$ cat config.mk
export PLATFORM = ihp-sg13g2
export DESIGN_NAME = ram_arbiter
export DESIGN_NICKNAME = d
export VERILOG_FILES = /design/src/rtl/ram_arbiter_pkg.sv /design/src/rtl/ram_arb_pick.sv /design/src/rtl/ram_arbiter.sv
export SDC_FILE = /design/constraint.sdc
export NUM_CORES = 1
export LEC_CHECK = 0
export BUFFER_PORTS_ARGS = -buffer_cell sg13g2_buf_2
export CAP_MARGIN = 10
export CORE_MARGIN = 20
export CORE_UTILIZATION = 36
export CTS_BUF_LIST = sg13g2_buf_16
export DETAILED_ROUTE_END_ITERATION = 10
export GPL_TIMING_DRIVEN = 0
export PLACE_DENSITY = 0.85
export REMOVE_ABC_BUFFERS = 1
export SYNTH_ARGS = -nofsm -noshare
export SYNTH_HDL_FRONTEND = slang
export SYNTH_SLANG_ARGS = --single-unit
$ cat constraint.sdc
create_clock -name clk -period 0.8 [get_ports clk]
set_input_delay 0.12 -clock clk [delete_from_list [all_inputs] [get_ports clk]]
set_output_delay 0.12 -clock clk [all_outputs]
set_load 0.005 [all_outputs]
$ cat src/rtl/ram_arbiter_pkg.sv
// Shared types and helpers for the RAM arbiter: FSM states, requester ids
// and the address legality check applied when a request is captured.
package ram_arbiter_pkg;

    typedef enum logic [1:0] {
        IDLE    = 2'd0,
        ACCESS  = 2'd1,
        RESPOND = 2'd2
    } arbStateT;

    typedef enum logic {
        REQ_FETCH = 1'b0,
        REQ_DATA  = 1'b1
    } reqIdT;

    // Address is passed zero-extended to 64 bits so one helper serves any XLEN up to 64.
    function automatic logic addrErr(input logic [63:0] addr, input int wordAw);
        logic misaligned;
        logic outOfRange;
        misaligned = (addr[1:0] != 2'b00);
        outOfRange = ((addr >> (wordAw + 2)) != 64'd0);
        return misaligned | outOfRange;
    endfunction

endpackage

$ cat src/rtl/ram_arb_pick.sv
// Two-way round-robin picker: on contention the port that did not win last
// time is chosen; a lone requester always wins.
module ram_arb_pick
    import ram_arbiter_pkg::*;
(
    input  logic  ifReq,
    input  logic  dReq,
    input  reqIdT lastGrant,
    output reqIdT winner,
    output logic  anyReq
);

    always_comb begin
        anyReq = ifReq | dReq;
        winner = REQ_FETCH;
        if (ifReq && dReq) begin
            winner = (lastGrant == REQ_DATA) ? REQ_FETCH : REQ_DATA;
        end else if (dReq) begin
            winner = REQ_DATA;
        end
    end

endmodule

$ cat src/rtl/ram_arbiter.sv
// Shares one single-port synchronous-read RAM between the instruction-fetch
// port and the load/store port, one access every three cycles.
module ram_arbiter
    import ram_arbiter_pkg::*;
#(
    parameter int XLEN    = 32,
    parameter int WORD_AW = 10
) (
    input  logic            clk,
    input  logic            reset_n,

    input  logic            ifReq,
    input  logic [XLEN-1:0] ifAddr,
    output logic            ifGnt,
    output logic            ifRvalid,
    output logic [XLEN-1:0] ifRdata,
    output logic            ifErr,

    input  logic            dReq,
    input  logic            dWe,
    input  logic [XLEN-1:0] dAddr,
    input  logic [XLEN-1:0] dWdata,
    output logic            dGnt,
    output logic            dRvalid,
    output logic [XLEN-1:0] dRdata,
    output logic            dErr,

    output logic [XLEN-1:0] ramAddress,
    output logic [XLEN-1:0] ramDataIn,
    output logic            ramWriteEnable,
    input  logic [XLEN-1:0] ramDataOut
);

    // Handshake: a requester raises req with its command stable and keeps it
    // until the one-cycle gnt; gnt only appears in IDLE. Exactly two cycles
    // after gnt the same port sees a one-cycle rvalid with rdata/err valid.
    arbStateT        state;
    arbStateT        nextState;
    reqIdT           lastGrant;
    reqIdT           capId;
    reqIdT           winner;
    logic            anyReq;
    logic            capture;
    logic            capWe;
    logic            capErr;
    logic            selWe;
    logic            selErr;
    logic [XLEN-1:0] selAddr;
    logic [XLEN-1:0] selWdata;
    logic [XLEN-1:0] respData;

    ram_arb_pick uPick (
        .ifReq     (ifReq),
        .dReq      (dReq),
        .lastGrant (lastGrant),
        .winner    (winner),
        .anyReq    (anyReq)
    );

    always_comb begin
        selWe    = 1'b0;
        selAddr  = ifAddr;
        selWdata = '0;
        if (winner == REQ_DATA) begin
            selWe    = dWe;
            selAddr  = dAddr;
            selWdata = dWdata;
        end
        selErr = addrErr(64'(selAddr), WORD_AW);
    end

    assign capture = (state == IDLE) && anyReq;

    always_ff @(posedge clk or negedge reset_n) begin
        if (!reset_n) begin
            state <= IDLE;
        end else begin
            state <= nextState;
        end
    end

    always_comb begin
        nextState = state;
        case (state)
            IDLE:    if (anyReq) nextState = ACCESS;
            ACCESS:  nextState = RESPOND;
            RESPOND: nextState = IDLE;
            default: nextState = IDLE;
        endcase
    end

    // RAM command registers load at the capture edge so they are valid for the
    // whole ACCESS cycle; address/data then hold until the next capture.
    always_ff @(posedge clk or negedge reset_n) begin
        if (!reset_n) begin
            lastGrant      <= REQ_DATA;
            capId          <= REQ_FETCH;
            capWe          <= 1'b0;
            capErr         <= 1'b0;
            ramAddress     <= '0;
            ramDataIn      <= '0;
            ramWriteEnable <= 1'b0;
        end else if (capture) begin
            lastGrant      <= winner;
            capId          <= winner;
            capWe          <= selWe;
            capErr         <= selErr;
            ramAddress     <= XLEN'(selAddr[WORD_AW+1:2]);
            ramDataIn      <= selWdata;
            ramWriteEnable <= selWe & ~selErr;
        end else begin
            ramWriteEnable <= 1'b0;
        end
    end

    always_comb begin
        ifGnt    = 1'b0;
        dGnt     = 1'b0;
        ifRvalid = 1'b0;
        dRvalid  = 1'b0;
        ifRdata  = '0;
        dRdata   = '0;
        ifErr    = 1'b0;
        dErr     = 1'b0;
        respData = (capWe | capErr) ? '0 : ramDataOut;
        case (state)
            IDLE: begin
                // Gated by reset_n so no grant leaks out while reset is held.
                if (reset_n && anyReq) begin
                    ifGnt = (winner == REQ_FETCH);
                    dGnt  = (winner == REQ_DATA);
                end
            end
            RESPOND: begin
                if (capId == REQ_FETCH) begin
                    ifRvalid = 1'b1;
                    ifRdata  = respData;
                    ifErr    = capErr;
                end else begin
                    dRvalid  = 1'b1;
                    dRdata   = respData;
                    dErr     = capErr;
                end
            end
            default: ;
        endcase
    end

    gntOnlyInIdle: assert property (@(posedge clk) disable iff (!reset_n)
        (ifGnt || dGnt) |-> (state == IDLE));
    singleGnt: assert property (@(posedge clk) disable iff (!reset_n)
        !(ifGnt && dGnt));
    writeOnlyInAccess: assert property (@(posedge clk) disable iff (!reset_n)
        ramWriteEnable |-> (state == ACCESS));

endmodule
==> reports/results.txt, run 1 <==
CTS Buf Count -> 9
CTS tree -> built
Worst-skew pair later-pin latency -> 0.16 ns
DRC Markers -> 0
Largest family of logic cells by synthesized area -> simple AND/OR/NAND/NOR gates
Number of diodes -> 0
Layout cell share with drive strength beyond 1 -> 65.1%
Hold Path Class -> in2reg
Post-synth cell types -> 25
Avg WL per Cell -> 33.2 um
Leak pwr -> 303 nW
Fin crit share -> 144%
CP endpoint kind -> output port
Failing checks -> setup timing
# IOs -> 268
DRT Pass-1 Iters -> 4
Well Taps -> 0
Crit start category -> flip-flop
Hold_ws -> 0.116 ns
Post-DP HPWL -> 15.4 mm
Antenna violations before repair -> 0
First-pass GRT wire length -> 28.8 mm
Worst clock skew -> 0.00308 ns
CP bufs+invs -> 4
# fillers -> 464
Vias -> 3623
Final-report hold violation count -> 0
Post-Syn Instances -> 328
Die height -> 155 um
Fmax -> 868 MHz
Vias in the first global route -> 3533
Minimum clock period -> 1.15 ns
Setup Viol. Count Final -> 118
DRT iter0 DRCs -> 225
Final nets -> 781
I/O Buffers -> 245
Crit path max fanout -> 8
Initial Util -> 37.9%
Tot GR Track Use -> 11.1%
Core Util, Final -> 77.3%
Clock root buffer master -> buf_16
Pin count of the biggest net entering global routing -> 9
CP cell instances -> nor2b_2 > buf_1 > nand2_2 > buf_8 > buf_16 > nor2_2 > buf_2
Register area share after synthesis -> 50.6%
Max-fanout violation count -> 0
Seq cells post-synth -> 49
Xor/xnor share of the synthesized area -> 0%
Simple-gate portion of the synthesized area -> 21.7%
Layout area overhead -> 104%
CTS H-tree depth -> 3
Outcome -> finished, violations left
Kind of critical path -> reg2out
Routability cong. -> 0.625
Worst-margin pin slew -> 0.245 ns
Via count normalized by instance count -> 5.55
Hold Buf Count CTS -> 0
Critical Path RT -> 0.68 ns
CTS Sinks -> 49
Die area -> 24000 um^2
Slowest stage delay, CP -> 0.19 ns
Max Cap Viol -> 0
Synthesized area per cell -> 14.5 um^2
Area fraction in compound gates after synthesis -> 12.7%
Final slew viol count -> 0
Die width -> 155 um
Worst-path clk slew -> 0.02 ns
Grt ovf -> 0
Yosys synthesis warning count -> 1
Row cnt -> 29
Mapped Area -> 4750 um^2
Final setup margin -> -0.352 ns
Core Area -> 12500 um^2
Worst EP arrival -> 1.03 ns
Clock Path Buffers -> 2
Final WL -> 21.7 mm
Antenna Nets Post-Route -> 0
Slew headroom -> 90.2%
Total negative slack -> -27.61 ns
PwrDens -> 1430 nW/um^2
Worst path slowest cell -> dfrbpq_2
CP top delay family -> buffers and inverters
Unrepaired setup endpoints after global routing -> yes
Post-synthesis mux area share -> 0.382%
Worst IR Drop VDD -> 0.0167 V
==> worst min-delay path: cells and delay by family <==
| kind | cells | cell delay, ns |
|---|---|---|
| buf+inv | 1 | 0.07 |
| simple gates | 2 | 0.06 |
==> cells by family after synthesis <==
group	after synthesis
AO/OA/AOI/OAI	57
buffers and inverters	92
flip-flops	49
multiplexers	1
other	1
AND/OR/NAND/NOR	128
==> through the flow <==
step	cells	total power [mW]	setup slack, ns	cell area, um^2
floorplan	306	6.32	-0.888	4490
global placement	551	7.65	-1.53	6720
detailed placement	592	8.12	-0.607	7010
CTS	643	13.0	-0.286	9260
global route	653	14.3	-0.409	9680
finish	653	13.8	-0.352	9680
==> placed cells by master, fill, tap and decap left out, drive strengths merged <==
| cell type | synthesis | layout |
|---|---|---|
| nand4 | 2 | 2 |
| dfrbpq | 49 | 49 |
| tielo | 1 | 22 |
| and4 | 1 | 1 |
| nor2 | 72 | 72 |
| nand2 | 35 | 35 |
| a22oi | 43 | 43 |
| nor4 | 10 | 10 |
| nor2b | 3 | 3 |
| a21oi | 2 | 2 |
| nand2b | 1 | 1 |
| buf | 43 | 340 |
| o21ai | 11 | 11 |
| and2 | 3 | 3 |
| a21o | 1 | 1 |
| nor3 | 1 | 1 |
| inv | 49 | 56 |
| mux2 | 1 | 1 |
==> Yosys cell counts <==
cell type,instances,area (um^2)
nor2b_1,3,27.2
inv_4,2,21.8
nand2b_1,1,9.07
a22oi_1,43,466
mux2_1,1,18.1
and2_1,3,27.2
buf_1,29,210
buf_2,9,81.6
nor4_1,7,76.2
inv_2,1,7.26
nor2_2,1,10.9
o21ai_1,11,99.8
a21oi_2,1,14.5
tielo,1,7.26
nand4_1,2,21.8
a21oi_1,1,9.07
inv_1,46,250
buf_8,5,118
nor4_2,3,65.3
a21o_1,1,12.7
nor2_1,71,515
dfrbpq_1,49,2400
nand2_1,35,254
and4_1,1,14.5
nor3_1,1,9.07
==> what timing repair did <==
item,CTS,global route
pin swaps,53,58
setup buffers,36,22
setup endpoints to repair,125,118
resized for setup,234,62
==> metal layers <==
layer   up-vias  wire, um  track usage, %  share of wire (%)
Metal5        -         2               0             0.0092
Metal4        2      1160               0                5.3
Metal3      194     10100            18.0                 47
Metal2     1726     10400            27.4                 48
Metal1     1701         -               -                  -
==> flip-flops by register name, indices dropped and copies added, names as in the netlist <==
name	cells
lastGrant	1
capId	1
ramDataIn	32
capWe	1
ramAddress	10
capErr	1
ramWriteEnable	1
state	2
==> layout make-up <==
type                            count  area [um^2]  share of cell area (%)
Clock inverter                      7         38.1                   0.394
Clock buffer                        9          408                    4.22
Multi-Input combinational cell    186         2000                    20.7
Tie cell                           22          160                    1.65
Inverter                           49          312                    3.22
Timing Repair Buffer              331         4350                    45.0
Sequential cell                    49         2410                    24.9
==> report_power, final <==
part / total, mW / switching (mW) / internal [mW]
sequential: 5.29 / 0.416 / 4.88
clock: 2.40 / 0.744 / 1.66
combinational: 6.10 / 2.31 / 3.79
==> final timing paths <==
check | from | slack [ns] | end | cells past startpoint
worst max-delay path | state[1] | -0.35 | dRdata[13] | 7
worst min-delay path | dWe | 0.12 | ramWriteEnable | 3
worst max register to register | state[1] | -0.22 | ramDataIn[19] | 10
worst min register to register | state[1] | 0.26 | state[1] | 1
max in group asynchronous | reset_n | 0.11 | ramDataIn[24] | 4
min in group asynchronous | reset_n | 0.29 | ramAddress[9] | 2
Note: power is estimated with default switching activity, not from simulation.
==> run 2, diff against run 1 <==
--- a/config.mk
+++ b/config.mk
@@ -12,6 +12,7 @@
 export CTS_BUF_LIST = sg13g2_buf_16
 export DETAILED_ROUTE_END_ITERATION = 10
 export GPL_TIMING_DRIVEN = 0
+export MAX_ROUTING_LAYER = Metal4
 export PLACE_DENSITY = 0.85
 export REMOVE_ABC_BUFFERS = 1
 export SYNTH_ARGS = -nofsm -noshare
==> run 2 against run 1 <==
Compared with the run above: the run still ends with setup timing unresolved; non-clock buffer count increased by 2; via count is 0.99% lower; fmax fell by 0.21%; utilization up 0.59 points; register-to-register slack hardly changed; worst hold slack got worse by 0.00093 ns; clock-buffer cell count is the same; die area did not move; combinational power grew 2%; first-iteration DRC count fell by 5.8%; clock skew fell by 0.0012 ns; critical path type unchanged; highest routed layer is now Metal4.
==> reports/results.txt, run 2 (same netlist as run 1, synthesis figures left out) <==
Worst clock skew -> 0.00190 ns (-0.00118 ns)
Worst-skew pair later-pin latency -> 0.16 ns (about the same)
Max reg flops -> 32 (unchanged)
CTS Sinks -> 49 (unchanged)
Post-route cell area -> 9750 um^2 (+0.77%)
Max-fanout violation count -> 0 (unchanged)
Antenna violations before repair -> 0 (unchanged)
CTS Buf Count -> 9 (unchanged)
Vias in the first global route -> 3561 (+0.79%)
Hold_ws -> 0.115 ns (-0.000929 ns)
Critical Path RT -> 0.68 ns (about the same)
CTS H-tree depth -> 3 (unchanged)
CP endpoint kind -> output port
Minimum clock period -> 1.15 ns (+0.00237 ns)
Grt ovf -> 0 (unchanged)
Final WL -> 21.9 mm (+0.97%)
Setup Viol. Count Final -> 118 (unchanged)
Unrepaired setup endpoints after global routing -> yes
Pre-CTS WS -> -0.607 ns (unchanged)
Via count normalized by instance count -> 5.48 (-1.3%)
Core Util, Final -> 77.9% (+0.59 points)
Vias -> 3587 (-0.99%)
Crit path max fanout -> 8 (unchanged)
Layout area overhead -> 105%
Clock Path Buffers -> 2 (unchanged)
Hold Buf Count CTS -> 0 (unchanged)
DRT Pass-1 Iters -> 4 (unchanged)
Avg WL per Cell -> 33.4 um (+0.66%)
Initial Util -> 37.9% (unchanged)
Placed inst area -> 7010 um^2 (unchanged)
I/O Buffers -> 245 (unchanged)
CP top delay family -> buffers and inverters
Dpl cells -> 592 (unchanged)
Crit path launch -> state[1]
Fmax -> 867 MHz (-0.21%)
Die height -> 155 um (unchanged)
CP bufs+invs -> 4 (unchanged)
DRC Markers -> 0 (unchanged)
Largest reg by FF count -> ramDataIn
PwrDens -> 1430 nW/um^2 (about the same)
CP cell instances -> nor2b_2 > buf_1 > nand2_2 > buf_8 > buf_16 > nor2_2 > buf_2
Leak pwr -> 302 nW (-0.20%)
Kind of critical path -> reg2out
Final-report hold violation count -> 0 (unchanged)
Routability cong. -> 0.786 (+26%)
FF+latch area -> 2410 um^2 (unchanged)
Failing checks -> setup timing
Die width -> 155 um (unchanged)
First-pass GRT wire length -> 28.9 mm (+0.40%)
CTS tree -> built
Pin count of the biggest net entering global routing -> 9 (unchanged)
Well Taps -> 0 (unchanged)
Final slew viol count -> 0 (unchanged)
Worst IR Drop VDD -> 0.0164 V (-2.3%)
Outcome -> finished, violations left
Post-DP HPWL -> 15.4 mm (unchanged)
Final nets -> 783 (+0.26%)
Footprint of the multi-input gates -> 2000 um^2 (+0.18%)
Most frequent cells in the layout -> buf_2 (253), nor2_2 (69), inv_1 (51)
Hold wc startpoint -> dWe
Hold Path Class -> in2reg
Worst-path clk slew -> 0.02 ns (about the same)
Slew headroom -> 90.3% (about the same)
Fin cells -> 655 (+0.31%)
Max Cap Viol -> 0 (unchanged)
Die area -> 24000 um^2 (unchanged)
Row cnt -> 29 (unchanged)
Worst R2R Start -> state[1]
Commonest non-fill, non-tap cell in the layout -> buf_2
Number of diodes -> 0 (unchanged)
Largest registers -> ramDataIn (32), ramAddress (10), state (2)
Slowest stage delay, CP -> 0.20 ns (about the same)
Worst path slowest cell -> dfrbpq_2
Clock root buffer master -> buf_16
# fillers -> 450 (-3.0%)
Crit start category -> flip-flop
# IOs -> 268 (unchanged)
Worst-margin pin slew -> 0.244 ns (-0.000951 ns)
Antenna Nets Post-Route -> 0 (unchanged)
DRT iter0 DRCs -> 212 (-5.8%)
Fin crit share -> 144% (+0.30 points)
Core Area -> 12500 um^2 (unchanged)
Final setup margin -> -0.354 ns (-0.00237 ns)
Tot GR Track Use -> 15.4% (+4.3 points)
Worst EP arrival -> 1.03 ns (about the same)
Layout cell share with drive strength beyond 1 -> 65.5% (+0.41 points)
-- run 2: through the flow --
stage | setup TNS, ns | power [mW]
floorplan | -58.02 | 6.32
global placement | -114.30 | 7.65
detailed placement | -39.04 | 8.12
CTS | -24.45 | 13.0
global route | -34.13 | 14.4
finish | -27.82 | 13.9
-- run 2: path summary, 6_finish.rpt --
kind | endpoint | slack (ns) | depth (start not counted)
max | dRdata[13] | -0.35 | 7
min | ramWriteEnable | 0.11 | 3
max reg2reg | ramAddress[9] | -0.23 | 9
min reg2reg | state[1] | 0.26 | 1
max in group asynchronous | ramDataIn[24] | 0.11 | 4
min in group asynchronous | ramAddress[9] | 0.30 | 2
-- run 2: area by class of cell --
type / instances / area share [%]
tie cells: 22 / 1.64
inverters: 49 / 3.20
flip-flops and latches: 49 / 24.7
repair buffers: 333 / 45.3
clock inverters: 7 / 0.391
clock buffers: 9 / 4.19
multi-input cells: 186 / 20.6
-- run 2: metal layers --
metal   wire length (um)  track usage (%)
Metal2             10600             27.5
Metal3             10100             18.0
Metal4              1130                0
Metal5                 0                -
-- run 2: where the power goes --
part	internal, mW	switching (mW)
Combinational	3.89	2.33
Sequential	4.88	0.413
Clock	1.66	0.737
Total	10.4	3.48
-- run 2: repair_timing --
action / 4_1_cts / 5_1_grt
endpoints found under the setup margin: 125 / 118
setup buffers: 36 / 24
pin swaps: 53 / 60
gates resized for setup: 234 / 69
-- run 2: tightest hold or removal path, stage by stage --
cell and delay [ns]:
buf_2 0.07, nand2_2 0.03, nor2_2 0.02
